### config.mk
export PLATFORM = asap7
export DESIGN_NAME = window_buffer_flat
export DESIGN_NICKNAME = d
export VERILOG_FILES = /design/src/rtl/preproc_pkg.sv /design/src/rtl/window_buffer_if.sv /design/src/rtl/window_ram.sv /design/src/rtl/window_buffer.sv /design/src/flat_wrapper.sv
export SDC_FILE = /design/constraint.sdc
export NUM_CORES = 1
export LEC_CHECK = 0
export BUFFER_PORTS_ARGS = -buffer_cell BUFx3_ASAP7_75t_R
export CAP_MARGIN = 40
export CORE_MARGIN = 1
export CORE_UTILIZATION = 50
export CORNER = TC
export CTS_BUF_LIST = BUFx4_ASAP7_75t_R BUFx8_ASAP7_75t_R
export DETAILED_ROUTE_END_ITERATION = 16
export GPL_TIMING_DRIVEN = 0
export HOLD_SLACK_MARGIN = 2.0
export PLACE_DENSITY = 0.66
export SYNTH_ARGS = -nofsm -noshare
export SYNTH_HDL_FRONTEND = slang
export SYNTH_SLANG_ARGS = --single-unit
### constraint.sdc
# times in ps, capacitances in fF
create_clock -name clk -period 510 [get_ports clk]
set_clock_uncertainty 15 [all_clocks]
set_input_delay 51 -clock clk [delete_from_list [all_inputs] [get_ports clk]]
set_output_delay 51 -clock clk [all_outputs]
set_load 2 [all_outputs]
### src/rtl/preproc_pkg.sv
// Shared preprocessor package.
// Holds the window state encoding and the default window geometry
// used by window_buffer and its interface.
package preproc_pkg;

  localparam int DEF_WINDOW_LENGTH = 16;
  localparam int DEF_DATA_WIDTH    = 32;

  typedef enum logic {
    FILLING = 1'b0,
    STEADY  = 1'b1
  } wb_state_e;

endpackage

### src/rtl/window_buffer_if.sv
// Sample stream interface for window_buffer.
// master: producer/consumer side (drives sample_valid, data_in, flush;
//         observes data_in_q, data_out, out_valid, window_full, fill_count).
// slave : the window_buffer side.
interface window_buffer_if
  import preproc_pkg::*;
#(
  parameter int WINDOW_LENGTH = DEF_WINDOW_LENGTH,
  parameter int DATA_WIDTH    = DEF_DATA_WIDTH
);

  localparam int CW = $clog2(WINDOW_LENGTH) + 1;

  logic                         sample_valid;
  logic signed [DATA_WIDTH-1:0] data_in;
  logic                         flush;
  logic signed [DATA_WIDTH-1:0] data_in_q;
  logic signed [DATA_WIDTH-1:0] data_out;
  logic                         out_valid;
  logic                         window_full;
  logic        [CW-1:0]         fill_count;

  modport master (
    output sample_valid, data_in, flush,
    input  data_in_q, data_out, out_valid, window_full, fill_count
  );

  modport slave (
    input  sample_valid, data_in, flush,
    output data_in_q, data_out, out_valid, window_full, fill_count
  );

endinterface

### src/rtl/window_ram.sv
// Storage for the sliding window: single-port register array.
// The read port is combinational on addr, so in the cycle a write is
// issued rdata still shows the old contents (read-before-write).
// No reset: stale contents are masked by the owner while filling.
// Ports: clk, we (write enable), addr, wdata, rdata.
module window_ram #(
  parameter int DEPTH      = 16,
  parameter int DATA_WIDTH = 32,
  parameter int AW         = $clog2(DEPTH)
) (
  input  logic                         clk,
  input  logic                         we,
  input  logic        [AW-1:0]         addr,
  input  logic signed [DATA_WIDTH-1:0] wdata,
  output logic signed [DATA_WIDTH-1:0] rdata
);

  logic signed [DATA_WIDTH-1:0] mem [DEPTH];

  assign rdata = mem[addr];

  always_ff @(posedge clk) begin
    if (we) begin
      mem[addr] <= wdata;
    end
  end

endmodule

### src/rtl/window_buffer.sv
// Sliding window delay line of WINDOW_LENGTH samples.
// Each accepted sample is registered to data_in_q and, in the same cycle,
// the sample it overwrites in the circular buffer is registered to
// data_out (zero until the window has been filled once). Both outputs are
// valid one cycle after acceptance, flagged by out_valid, and are meant to
// feed a running averager's data_in/data_out inputs directly.
// Ports: clk, rst (async, active-high), bus (window_buffer_if.slave):
//   sample_valid/data_in/flush in; data_in_q/data_out/out_valid/
//   window_full/fill_count out.
module window_buffer
  import preproc_pkg::*;
#(
  parameter int WINDOW_LENGTH = DEF_WINDOW_LENGTH,
  parameter int DATA_WIDTH    = DEF_DATA_WIDTH
) (
  input  logic              clk,
  input  logic              rst,
  window_buffer_if.slave    bus
);

  localparam int AW = $clog2(WINDOW_LENGTH);
  localparam int CW = AW + 1;

  wb_state_e                    state, state_nxt;
  logic        [AW-1:0]         wr_ptr;
  logic        [CW-1:0]         fill_count;
  logic                         accept;
  logic                         last_fill;
  logic                         window_full;
  logic signed [DATA_WIDTH-1:0] ram_rdata;
  logic signed [DATA_WIDTH-1:0] evict_p0;
  logic signed [DATA_WIDTH-1:0] data_in_q_p1;
  logic signed [DATA_WIDTH-1:0] data_out_p1;
  logic                         vld_p1;

  // Flush wins over a coincident sample: that sample is dropped.
  assign accept    = bus.sample_valid & ~bus.flush;
  assign last_fill = (fill_count == CW'(WINDOW_LENGTH - 1));

  window_ram #(
    .DEPTH      (WINDOW_LENGTH),
    .DATA_WIDTH (DATA_WIDTH),
    .AW         (AW)
  ) u_ram (
    .clk   (clk),
    .we    (accept),
    .addr  (wr_ptr),
    .wdata (bus.data_in),
    .rdata (ram_rdata)
  );

  // FSM: state register
  always_ff @(posedge clk or posedge rst) begin
    if (rst) begin
      state <= FILLING;
    end else begin
      state <= state_nxt;
    end
  end

  // FSM: next state
  always_comb begin
    state_nxt = state;
    if (bus.flush) begin
      state_nxt = FILLING;
    end else if ((state == FILLING) && accept && last_fill) begin
      state_nxt = STEADY;
    end
  end

  // FSM: outputs. Memory is never cleared, so evictions are forced to zero
  // until every slot has been written since the last reset/flush.
  always_comb begin
    window_full = (state == STEADY);
    evict_p0    = (state == STEADY) ? ram_rdata : '0;
  end

  // Write pointer and fill level
  always_ff @(posedge clk or posedge rst) begin
    if (rst) begin
      wr_ptr     <= '0;
      fill_count <= '0;
    end else if (bus.flush) begin
      wr_ptr     <= '0;
      fill_count <= '0;
    end else if (accept) begin
      wr_ptr <= wr_ptr + AW'(1);
      if (state == FILLING) begin
        fill_count <= fill_count + CW'(1);
      end
    end
  end

  // Stage p0 -> p1: registered sample, eviction and valid
  always_ff @(posedge clk or posedge rst) begin
    if (rst) begin
      vld_p1       <= 1'b0;
      data_in_q_p1 <= '0;
      data_out_p1  <= '0;
    end else begin
      vld_p1 <= accept;
      if (accept) begin
        data_in_q_p1 <= bus.data_in;
        data_out_p1  <= evict_p0;
      end
    end
  end

  assign bus.data_in_q   = data_in_q_p1;
  assign bus.data_out    = data_out_p1;
  assign bus.out_valid   = vld_p1;
  assign bus.window_full = window_full;
  assign bus.fill_count  = fill_count;

endmodule
### src/flat_wrapper.sv
// flat-port wrapper written by rule: the top's interface ports become plain ports
module window_buffer_flat import preproc_pkg::*;
#(
  parameter int WINDOW_LENGTH = DEF_WINDOW_LENGTH,
  parameter int DATA_WIDTH    = DEF_DATA_WIDTH
)
  (clk, rst, bus_sample_valid, bus_data_in, bus_flush, bus_data_in_q, bus_data_out, bus_out_valid, bus_window_full, bus_fill_count);
  window_buffer_if #(.WINDOW_LENGTH(WINDOW_LENGTH), .DATA_WIDTH(DATA_WIDTH)) bus_i ();
  input  logic clk;
  input  logic rst;
  input wire logic [$bits(bus_i.sample_valid)-1:0] bus_sample_valid;
  input wire logic [$bits(bus_i.data_in)-1:0] bus_data_in;
  input wire logic [$bits(bus_i.flush)-1:0] bus_flush;
  output wire logic [$bits(bus_i.data_in_q)-1:0] bus_data_in_q;
  output wire logic [$bits(bus_i.data_out)-1:0] bus_data_out;
  output wire logic [$bits(bus_i.out_valid)-1:0] bus_out_valid;
  output wire logic [$bits(bus_i.window_full)-1:0] bus_window_full;
  output wire logic [$bits(bus_i.fill_count)-1:0] bus_fill_count;
  assign bus_i.sample_valid = bus_sample_valid;
  assign bus_i.data_in = bus_data_in;
  assign bus_i.flush = bus_flush;
  assign bus_data_in_q = bus_i.data_in_q;
  assign bus_data_out = bus_i.data_out;
  assign bus_out_valid = bus_i.out_valid;
  assign bus_window_full = bus_i.window_full;
  assign bus_fill_count = bus_i.fill_count;
  window_buffer #(.WINDOW_LENGTH(WINDOW_LENGTH), .DATA_WIDTH(DATA_WIDTH)) u_core (.clk(clk), .rst(rst), .bus(bus_i));
endmodule
==> summary.txt, run 1 <==
Routed WL per cell - 2.692 um
Area grow syn2layout - 11.73%
Slew Limit Headroom - 0.6907
Arr. time, crit path - 395 ps
Ant. Diodes - 0
Final non-filler cell total - 3,438
IO buf count - 104
Final slew viol count - 0
Sequential-to-total area share from yosys stat - 0.4575
Pin slew with the least headroom to its limit - 98.97 ps
Routed WL - 9.254 mm
Area occupied by multi-input gates - 184.7 um^2
Largest net degree at the start of global routing - 30
DRC viols - 0
Post-DRT Antenna Nets - 0
Total GRT Usage - 0.1232
Crit Path Class - reg -> reg
Clock Tree Root - BUFx8
YS warnings - 1
Most frequent cells in the layout - OA21x2 (576), NAND2x1 (515), DFFHQNx1 (512)
Crit share post-route - 0.6551
Placed Instances - 3,229
Number of max-cap violations - 0
CTS Hold Bufs - 80
Vias/cell - 7.754
Ports - 107
Placer Congestion - 0.6026
Final Util - 0.5667
Number of fill cells - 3,972
Slowest CP cell - DFFASRHQNx1
Most common cell after layout, fill and taps aside - OA21x2
CP top delay family - buffers and inverters
Cell repeated most along the worst path - BUFx3
Core area - 765.9 um^2
Final worst path period need - 334.1 ps
Min-delay worst type - in -> reg
Vias in the first global route - 24,390
Critical path required time - 571 ps
Status - finished clean
Min setup slack post-route - 175.9 ps
CTS HTree Levels - 3
Leak - 0.4446 uW
Layout cell share with drive strength beyond 1 - 0.4686
Clk Latency, worst-skew pair - 92 ps
Crit. Startpoint - u_core.wr_ptr[1]
Vias - 26,660
Number of buffers created by CTS - 71
Unique masters post-synth - 29
First-pass GRT wire length - 13.88 mm
Clock-pin slew on the worst setup and hold paths - 17 ps
Flops & latches, synth - 587
Register area - 177.7 um^2
Design Power - 3324 uW
1st-iter DRT viols - 509
Place WS - 181.1 ps
Post-Syn Area - 388.5 um^2
Fin nets - 3,163
Achievable Freq - 2.993 GHz
RSZ-0062 raised after global routing - false
DR pass1 iterations - 4
Flop-to-flop setup slack - 176 ps
Setup tns final - 0 ps
PwrDens - 7658 nW/um^2
Syn_area_per_cell - 0.1391 um^2
Hold Fails Final Rpt - 0
Clk buf depth - 3
Detailed placer's ending HPWL - 6.839 mm
Postcts setup bufs - 0
Initial Util - 0.5072
Bufs and invs on worst path - 3
Die width - 29.87 um
Cts repair resizes - 0
Worst R2R Start - u_core.wr_ptr[1]
Die Footprint - 892.4 um^2
Row cnt - 102
Slowest stage delay, CP - 70 ps
Crit path max fanout - 10
Remaining Overflow, GRT - 0
Worst Hold Launch - bus_data_in[13]
Max VDD drop - 2.906 mV
CTS sink count - 587
Crit end category - flip-flop
Final setup violation count - 0
Critical path, cell by cell - BUFx2 -> AND4x1 -> BUFx3 -> NAND2x2 -> BUFx3 -> NAND2x1 -> OA21x2
Die height - 29.87 um
Cells after synthesis - 2,793
CTS tree - done
Startpoint Class - flip-flop
==> logic make-up (layout without fill, tap and decap cells) <==
| group | count (synthesis) | after routing | synth area share |
|---|---|---|---|
| buffers and inverters | 325 | 640 | 0.06688 |
| XOR/XNOR | 5 | 5 | 0.002064 |
| AO/OA/AOI/OAI | 1028 | 1028 | 0.2798 |
| AND/OR/NAND/NOR | 847 | 847 | 0.1936 |
| other | 1 | 75 | 0.0001126 |
| flip-flops | 587 | 587 | 0.4575 |
==> final cells by class <==
class	count	share of cell area
clock buffer	119	0.04293
tap	256	0.01720
buffer	246	0.05173
sequential	587	0.4095
inverter	79	0.008163
clock inverter	9	0.001344
timing repair buffer	187	0.03604
multi-input combinational	1880	0.4256
tie	75	0.007558
==> layer usage <==
metal,wire (um),vias to the layer above,global-route usage
M3,4348,1557,0.2439
M6,0,0,0
M4,951,204,0.02733
M5,186,0,0.02145
M1,-,9980,-
M7,0,-,0
M2,3768,14920,0.3090
==> state kept, by name, indices dropped and copies added, names as in the netlist <==
name	flops
u_core.bus.data_in_q	32
u_core.bus.fill_count	5
u_core.bus.data_out	32
u_core.bus.window_full	1
u_core.wr_ptr	4
u_core.u_ram.mem	512
u_core.bus.out_valid	1
==> through the flow <==
stage / hold slack (ps) / cell area [um^2]
2_1_floorplan: 46.84 / 391.7
5_1_grt: 2.527 / 434.0
3_3_place_gp: 49.01 / 408.3
4_1_cts: 2.080 / 434.0
6_report: 7.217 / 434.0
3_5_place_dp: 48.75 / 408.9
==> power by group <==
part,switching [uW],total (uW),internal (uW)
clock,490,1190,695
sequential,80.5,1590,1510
combinational,231,549,317
total,802,3320,2520
==> worst min-delay path, delay by kind of cell <==
kind	cells	cell delay, ps
compound gates	1	17
buf+inv	2	34
simple gates	1	26
==> path summary, 6_finish.rpt <==
kind                       cells after the start                        to
max in group asynchronous                      7   u_core.bus.data_out[27]
min                                            4  u_core.bus.data_in_q[13]
min reg2reg                                    2   u_core.u_ram.mem[4][21]
max reg2reg                                    7   u_core.u_ram.mem[13][8]
max                                            7   u_core.u_ram.mem[13][8]
min in group asynchronous                      6   u_core.bus.data_in_q[1]
==> cells in the mapped netlist <==
master / count / share of area
TIEHIx1: 1 / 0.00011
AO21x1: 256 / 0.058
AOI21x1: 32 / 0.0096
DFFASRHQNx1: 75 / 0.073
BUFx2: 158 / 0.030
XNOR2x2: 5 / 0.0021
AND4x1: 3 / 0.00079
BUFx12f: 15 / 0.010
AND2x2: 263 / 0.059
INVx2: 2 / 0.00030
OR2x2: 2 / 0.00045
NOR2x1: 2 / 0.00045
INVx1: 76 / 0.0086
AO221x1: 32 / 0.012
OA21x2: 576 / 0.15
OAI21x1: 4 / 0.0012
AND3x1: 5 / 0.0011
OR3x1: 36 / 0.0081
BUFx4f: 3 / 0.00090
BUFx6f: 9 / 0.0034
OAI22x1: 64 / 0.024
NAND2x2: 16 / 0.0060
BUFx3: 61 / 0.014
OR5x1: 4 / 0.0012
OR4x1: 1 / 0.00026
DFFHQNx1: 512 / 0.38
INVx4: 1 / 0.00023
OA22x2: 64 / 0.024
NAND2x1: 515 / 0.12
(Power assumes the default switching activity.)
==> run 2: changes to the inputs <==
Settings changed: PLACE_DENSITY 0.66 to 0.68.
Clock period 510 ps to 290 ps, I/O delays scaled along.
==> run 2 against run 1 <==
Effect of this change: the flow now finishes with violations (negative setup slack); cell count up 2.2%; sequential share of layout area is 1.2 points lower; cell area up 3.0%; clock-buffer cell count unchanged; combinational power up 82%; core utilization grew 1.7 points; non-clock buffer count grew 68; global-route usage up 0.16 points; power is 78% higher; largest cell class unchanged.
==> summary.txt, run 2 (synthesized netlist as in run 1, its figures left out) <==
Status - finished with violations
Failing checks - negative setup slack
Area grow syn2layout - 15.06%
Final setup violation count - 490 (+490)
Slowest CP cell - DFFASRHQNx1
Core area - 765.9 um^2 (unchanged)
Worst Hold Launch - bus_data_in[31]
Crit Path Class - reg -> reg
Clock-pin slew on the worst setup and hold paths - 16 ps (about the same)
Routed WL - 9.458 mm (+2.2%)
Achievable Freq - 3.245 GHz (+8.4%)
Final Util - 0.5836 (+0.01689)
Cell repeated most along the worst path - BUFx6f
Leak - 0.4765 uW (+7.2%)
Max VDD drop - 5.596 mV (+93%)
Critical path required time - 351 ps (-220 ps)
Clk Latency, worst-skew pair - 92 ps (about the same)
M4 WL - 940 um (-1.2%)
Hold Fails Final Rpt - 0 (unchanged)
Min-Delay Path Depth - 4 (unchanged)
Min-delay worst type - in -> reg
Detailed placer's ending HPWL - 6.804 mm (-0.51%)
Flop-to-flop setup slack - -18 ps (-194 ps)
Vias - 26,990 (+1.2%)
WL M2 - 3.741 mm (-0.72%)
Cell count of the worst reg-to-reg path - 9 (+2)
Hold EP - u_core.u_ram.mem[7][31]
Layout cell share with drive strength beyond 1 - 0.4799 (+0.01132)
Ant. Diodes - 0 (unchanged)
Final slew viol count - 0 (unchanged)
Die height - 29.87 um (unchanged)
Crit path max fanout - 10 (unchanged)
First-pass GRT wire length - 13.99 mm (+0.80%)
Detail Route M3 WL - 4.555 mm (+4.8%)
Most common cell after layout, fill and taps aside - OA21x2
Worst R2R Start - u_core.wr_ptr[1]
Final hold slack - 8.662 ps (+1.444 ps)
Largest net degree at the start of global routing - 30 (unchanged)
Total GRT Usage - 0.1248 (+0.001583)
Slew Limit Headroom - 0.6769 (-0.01382)
Post-DRT Antenna Nets - 0 (unchanged)
Ports - 107 (unchanged)
Initial Util - 0.5072 (unchanged)
Crit end category - flip-flop
Most frequent cells in the layout - OA21x2 (576), NAND2x1 (520), DFFHQNx1 (512)
RSZ-0062 raised after global routing - true
Min setup slack post-route - -18.18 ps (-194.1 ps)
Pin slew with the least headroom to its limit - 103.4 ps (+4.423 ps)
DR pass1 iterations - 4 (unchanged)
Clk buf depth - 3 (unchanged)
Startpoint Class - flip-flop
CTS tree - done
Row cnt - 102 (unchanged)
Vias/cell - 7.683 (-0.92%)
Critical path, cell by cell - BUFx6f -> INVx2 -> AND4x1 -> BUFx6f -> NAND2x2 -> BUFx6f -> BUFx6f -> NAND2x1 -> OA21x2
Die Footprint - 892.4 um^2 (unchanged)
CTS HTree Levels - 3 (unchanged)
Crit share post-route - 1.063 (+0.4076)
Number of max-cap violations - 0 (unchanged)
DRC viols - 0 (unchanged)
Final worst path period need - 308.2 ps (-25.93 ps)
IO buf count - 104 (unchanged)
Routed WL per cell - 2.692 um (about the same)
Clock Tree Root - BUFx8
Most flops, register - u_core.u_ram.mem
1st-iter DRT viols - 474 (-6.9%)
Number of buffers created by CTS - 71 (unchanged)
CTS sink count - 587 (unchanged)
Worst reg2reg endpoint - u_core.u_ram.mem[2][28]
Arr. time, crit path - 369 ps (-26 ps)
Placer Congestion - 0.6065 (+0.65%)
Max reg flops - 512 (unchanged)
Slowest stage delay, CP - 65 ps (-5 ps)
Die width - 29.87 um (unchanged)
Fin nets - 3,237 (+2.3%)
Vias in the first global route - 24,470 (+0.33%)
Remaining Overflow, GRT - 0 (unchanged)
PwrDens - 13,260 nW/um^2 (+73%)
==> run 2: cell count changes in the layout (fill, tap and decap cells not counted), moves of 5 or more <==
| cell | change |
|---|---|
| BUFx2 | -47 |
| BUFx3 | +26 |
| BUFx4 | -7 |
| BUFx4f | +18 |
| BUFx6f | +68 |
| BUFx8 | +7 |
| NAND2x1 | +5 |
==> run 2: cell type report <==
type	count	area (um^2)
Clock inverter	10	0.6707
Fill cell	3871	318.9
Tie cell	75	3.281
Buffer	246	27.77
Inverter	79	3.587
Sequential cell	587	177.7
Timing Repair Buffer	255	21.97
Clock buffer	119	19.14
Tap cell	256	7.465
Multi-Input combinational cell	1886	185.4
==> run 2: worst max path at each step <==
stage | startpoint | endpoint | slack [ps] | cells past startpoint
floorplan | u_core.wr_ptr[1] | u_core.u_ram.mem[13][10] | 3 | 7
global placement | rst | u_core.bus.data_out[27] | -49 | 2
detailed placement | u_core.wr_ptr[1] | u_core.u_ram.mem[13][14] | -36 | 7
CTS | u_core.wr_ptr[1] | u_core.u_ram.mem[5][26] | -11 | 8
global route | u_core.wr_ptr[1] | u_core.u_ram.mem[5][25] | -20 | 8
finish | u_core.wr_ptr[1] | u_core.u_ram.mem[2][28] | -18 | 9
==> run 2: what timing repair did <==
item                                    4_1_cts  5_1_grt
setup buffers                                27        4
endpoints found under the hold margin       603        0
hold buffers                                105        0
pin swaps                                    12        4
cloned                                       19        0
gates resized for setup                     232       19
endpoints found under the setup margin      513      527
==> run 2: power breakdown <==
| part | switching (uW) | total, uW | internal (uW) |
|---|---|---|---|
| Clock | 869 | 2130 | 1260 |
| Sequential | 142 | 2800 | 2650 |
| Combinational | 415 | 998 | 583 |
| Total | 1430 | 5920 | 4500 |
==> run 2: worst max-delay path, delay by kind of cell, from the launching register on <==
kind,cells,cell delay [ps]
flops,1,65
buf+inv,5,120
simple gates,3,64
compound gates,1,23
==> run 2: per-stage QoR <==
| stage | setup WS, ps | instance area [um^2] | instances | total power, uW | setup TNS, ps |
|---|---|---|---|---|---|
| after CTS | -10.74 | 446.0 | 3509 | 5926 | -1874 |
| after detailed placement | -35.53 | 408.9 | 3229 | 3797 | -10176 |
| after global routing | -20.06 | 447.0 | 3513 | 6061 | -5820 |
| after global placement | -49.19 | 408.3 | 3227 | 3782 | -12609 |
| after floorplan | 2.686 | 391.7 | 2867 | 3643 | 0 |
| final | -18.18 | 447.0 | 3513 | 5925 | -4085 |
==> run 2: per-layer routing <==
layer / track usage / vias to the layer above / part of all wire
M1: - / 10140 / -
M2: 0.3025 / 15120 / 0.40
M3: 0.2553 / 1538 / 0.48
M4: 0.02561 / 194 / 0.099
M5: 0.02364 / 8 / 0.022
M6: 0.001038 / 0 / 0.0011
M7: 0 / - / 0
==> run 3: changes to the inputs <==
Settings changed: ABC_AREA set to 1.
==> run 3 against run 2 <==
Effect of this change: the flow still finishes with violations (negative setup slack); fmax decreased by 0.12%; cell area increased by 12%; first-iteration DRC count rose by 23%; register-to-register slack about the same; synthesized cell count rose by 27%; critical path depth rose by 1; sequential cell count unchanged; routed wire length rose by 8.3%; cell count is 23% higher; power increased by 4.8%; hold slack gained 6.2 ps; clock power about the same; largest cell class unchanged.
==> summary.txt, run 3 <==
Status - finished with violations
Failing checks - negative setup slack
1st-iter DRT viols - 581 (+23%)
Cell repeated most along the worst path - BUFx12f
CTS HTree Levels - 3 (unchanged)
Final worst path period need - 308.6 ps (+0.3771 ps)
Most numerous cell in the Yosys netlist - NOR2x1
Die width - 31.35 um (+5.0%)
RSZ-0062 raised after global routing - true
Vias/cell - 6.910 (-10%)
DRC viols - 0 (unchanged)
Remaining Overflow, GRT - 0 (unchanged)
Top FF cell, synth - DFFHQNx1
Clk buf depth - 3 (unchanged)
Critical path required time - 345 ps (-7 ps)
Startpoint Class - flip-flop
Worst Hold Launch - bus_data_in[28]
Post-synth top cells - NOR2x1 (580), DFFHQNx1 (512), INVx1 (490), AO21x1 (468), NAND2x1 (453)
Syn_area_per_cell - 0.1217 um^2 (-12%)
M4 WL - 749 um (-20%)
Hold Fails Final Rpt - 0 (unchanged)
Number of max-cap violations - 0 (unchanged)
Final setup violation count - 180 (-63%)
Min-Delay Path Depth - 5 (+1)
Hold EP - u_core.u_ram.mem[13][28]
YS warnings - 1 (unchanged)
Fraction of registers with async set/reset - 0.1278 (unchanged)
Die height - 31.35 um (+5.0%)
Min setup slack post-route - -18.56 ps (-0.3771 ps)
Pin slew with the least headroom to its limit - 139.7 ps (+36.29 ps)
Final non-filler cell total - 4,336 (+23%)
Worst reg2reg endpoint - u_core.bus.data_out[17]
Synth top area share - 0.3466 (-0.03777)
Setup tns final - -794.2 ps (+3290 ps)
Crit Path Class - reg -> reg
Most frequent cells in the layout - NOR2x1 (578), DFFHQNx1 (512), INVx1 (488)
Die Footprint - 983.0 um^2 (+10%)
Total GRT Usage - 0.1212 (-0.003572)
Yosys top cell by area - DFFHQNx1
Slew Limit Headroom - 0.5635 (-0.1134)
Detail Route M3 WL - 5.183 mm (+14%)
Ant. Diodes - 0 (unchanged)
Number of fill cells - 4,884 (+26%)
Flop-to-flop setup slack - -19 ps (about the same)
Layout cell share with drive strength beyond 1 - 0.2431 (-0.2368)
CTS tree - done
Leak - 0.4921 uW (+3.3%)
DR pass1 iterations - 4 (unchanged)
Post-Syn Area - 430.8 um^2 (+11%)
Initial Util - 0.5039 (-0.003362)
Largest net degree at the start of global routing - 40 (+33%)
Achievable Freq - 3.241 GHz (-0.12%)
Final slew viol count - 0 (unchanged)
Clock-pin slew on the worst setup and hold paths - 16 ps (about the same)
Max reg flops - 512 (unchanged)
IO buf count - 104 (unchanged)
Flops & latches, synth - 587 (unchanged)
Crit path max fanout - 7 (-3)
Placed Instances - 3,990 (+24%)
Post-DRT Antenna Nets - 0 (unchanged)
Clk Latency, worst-skew pair - 93 ps (about the same)
Cells after synthesis - 3,539 (+27%)
Clock Tree Root - BUFx8
Most common cell after layout, fill and taps aside - NOR2x1
Area grow syn2layout - 16.72%
Vias in the first global route - 26,660 (+8.9%)
Number of buffers created by CTS - 73 (+2.8%)
Core area - 855.0 um^2 (+12%)
Crit end category - flip-flop
Crit share post-route - 1.064 (+0.001300)
PwrDens - 12,350 nW/um^2 (-6.8%)
Max VDD drop - 5.739 mV (+2.5%)
First-pass GRT wire length - 14.91 mm (+6.6%)
Fin nets - 4,046 (+25%)
Crit. Startpoint - u_core.wr_ptr[0]
Critical path, cell by cell - BUFx6f -> BUFx12f -> BUFx12f -> BUFx12f -> NAND2x2 -> AOI21x1 -> OAI21x1 -> NAND2x1 -> NOR2x1 -> OAI21x1
Vias - 29,960 (+11%)
CTS sink count - 587 (unchanged)
Most flops, register - u_core.u_ram.mem
Min-delay worst type - in -> reg
Row cnt - 108 (+5.9%)
WL M2 - 4.068 mm (+8.7%)
Routed WL per cell - 2.363 um (-12%)
Detailed placer's ending HPWL - 7.591 mm (+12%)
Cell count of the worst reg-to-reg path - 10 (+1)
Slowest CP cell - DFFASRHQNx1
Worst R2R Start - u_core.wr_ptr[0]
Placer Congestion - 0.5803 (-4.3%)
Routed WL - 10.24 mm (+8.3%)
Arr. time, crit path - 363 ps (-6 ps)
Unique masters post-synth - 31 (+6.9%)
Sequential-to-total area share from yosys stat - 0.4125 (-0.04496)
Ports - 107 (unchanged)
Synth top area cells - DFFHQNx1 (35%), NOR2x1 (12%), AO21x1 (9.5%)
Slowest stage delay, CP - 60 ps (-5 ps)
==> run 3: cell types whose count changed after synthesis, sizes merged, moves of 74 or more <==
| cell | previous run | this run |
|---|---|---|
| OAI21 | 4 | 161 |
| NAND2 | 531 | 457 |
| AO21 | 256 | 580 |
| OR2 | 2 | 129 |
| AND2 | 263 | 6 |
| OA21 | 576 | 1 |
| INV | 79 | 493 |
| AOI21 | 32 | 259 |
| NOR2 | 2 | 583 |
==> run 3: logic make-up (layout without fill, tap and decap cells) <==
logic type / Yosys count / count (layout) / synth area share
DFF: 587 / 587 / 0.4125
buffers and inverters: 753 / 1203 / 0.1074
AOI/OAI and AO/OA: 1003 / 1003 / 0.2361
and+or+nand+nor: 1195 / 1197 / 0.2439
other: 1 / 75 / 0.0001015
==> run 3: layout make-up <==
| type | count | area (um^2) | area share |
|---|---|---|---|
| multi-input combinational | 2200 | 207.9 | 0.4134 |
| sequential | 587 | 177.7 | 0.3535 |
| buffer | 260 | 36.73 | 0.07304 |
| timing repair buffer | 320 | 27.72 | 0.05512 |
| inverter | 493 | 21.67 | 0.04309 |
| clock buffer | 125 | 19.61 | 0.03900 |
| tap | 271 | 7.902 | 0.01572 |
| tie | 75 | 3.281 | 0.006524 |
| clock inverter | 5 | 0.3499 | 0.0006959 |
==> run 3: worst max-delay path: cells and delay by family (launching register included) <==
kind / cells / cell delay, ps
buffers and inverters: 4 / 93
flip-flops: 1 / 60
AND/OR/NAND/NOR: 3 / 54
AO/OA/AOI/OAI: 3 / 47
==> run 3: layer usage <==
layer	vias to the layer above	share of wire	global-route usage
M7	-	0	0
M6	0	0	0
M5	0	0.024	0.02230
M4	202	0.073	0.02214
M3	1337	0.51	0.2603
M2	16610	0.40	0.2820
M1	11810	-	-
==> run 3: report_power, final <==
group / switching [uW] / total (uW) / internal (uW)
sequential: 131 / 2770 / 2640
combinational: 678 / 1280 / 602
clock: 877 / 2160 / 1280
total: 1690 / 6210 / 4520
==> run 3: timing repair <==
| item | CTS | global route |
|---|---|---|
| setup endpoints to repair | 401 | 496 |
| hold endpoints to repair | 660 | 0 |
| pin swaps | 20 | 18 |
| cloned | 6 | 17 |
| gates resized for setup | 303 | 97 |
| setup buffers | 12 | 43 |
| hold buffers | 138 | 0 |
==> run 3: per-stage QoR <==
step / hold slack, ps / total power, uW / setup WS [ps] / area, um^2 / utilization
after floorplan: 22.20 / 3817 / -0.004136 / 434.0 / -
after global placement: 38.56 / 4003 / -58.62 / 451.0 / 0.5275
after detailed placement: 14.87 / 4014 / -53.21 / 452.0 / 0.5286
after CTS: 8.018 / 6217 / -6.028 / 493.5 / 0.5771
after global routing: 7.973 / 6378 / -20.92 / 502.8 / 0.5881
final: 14.82 / 6209 / -18.56 / 502.8 / 0.5881
==> run 3: how the worst max path moves through the flow <==
stage                                    endpoint  slack (ps)
after detailed placement  u_core.bus.data_out[18]         -53
after CTS                 u_core.bus.data_out[20]          -6
after floorplan            u_core.bus.data_out[0]      -0.004
final                     u_core.bus.data_out[17]         -19
after global routing      u_core.bus.data_out[17]         -21
after global placement    u_core.bus.data_out[21]         -59
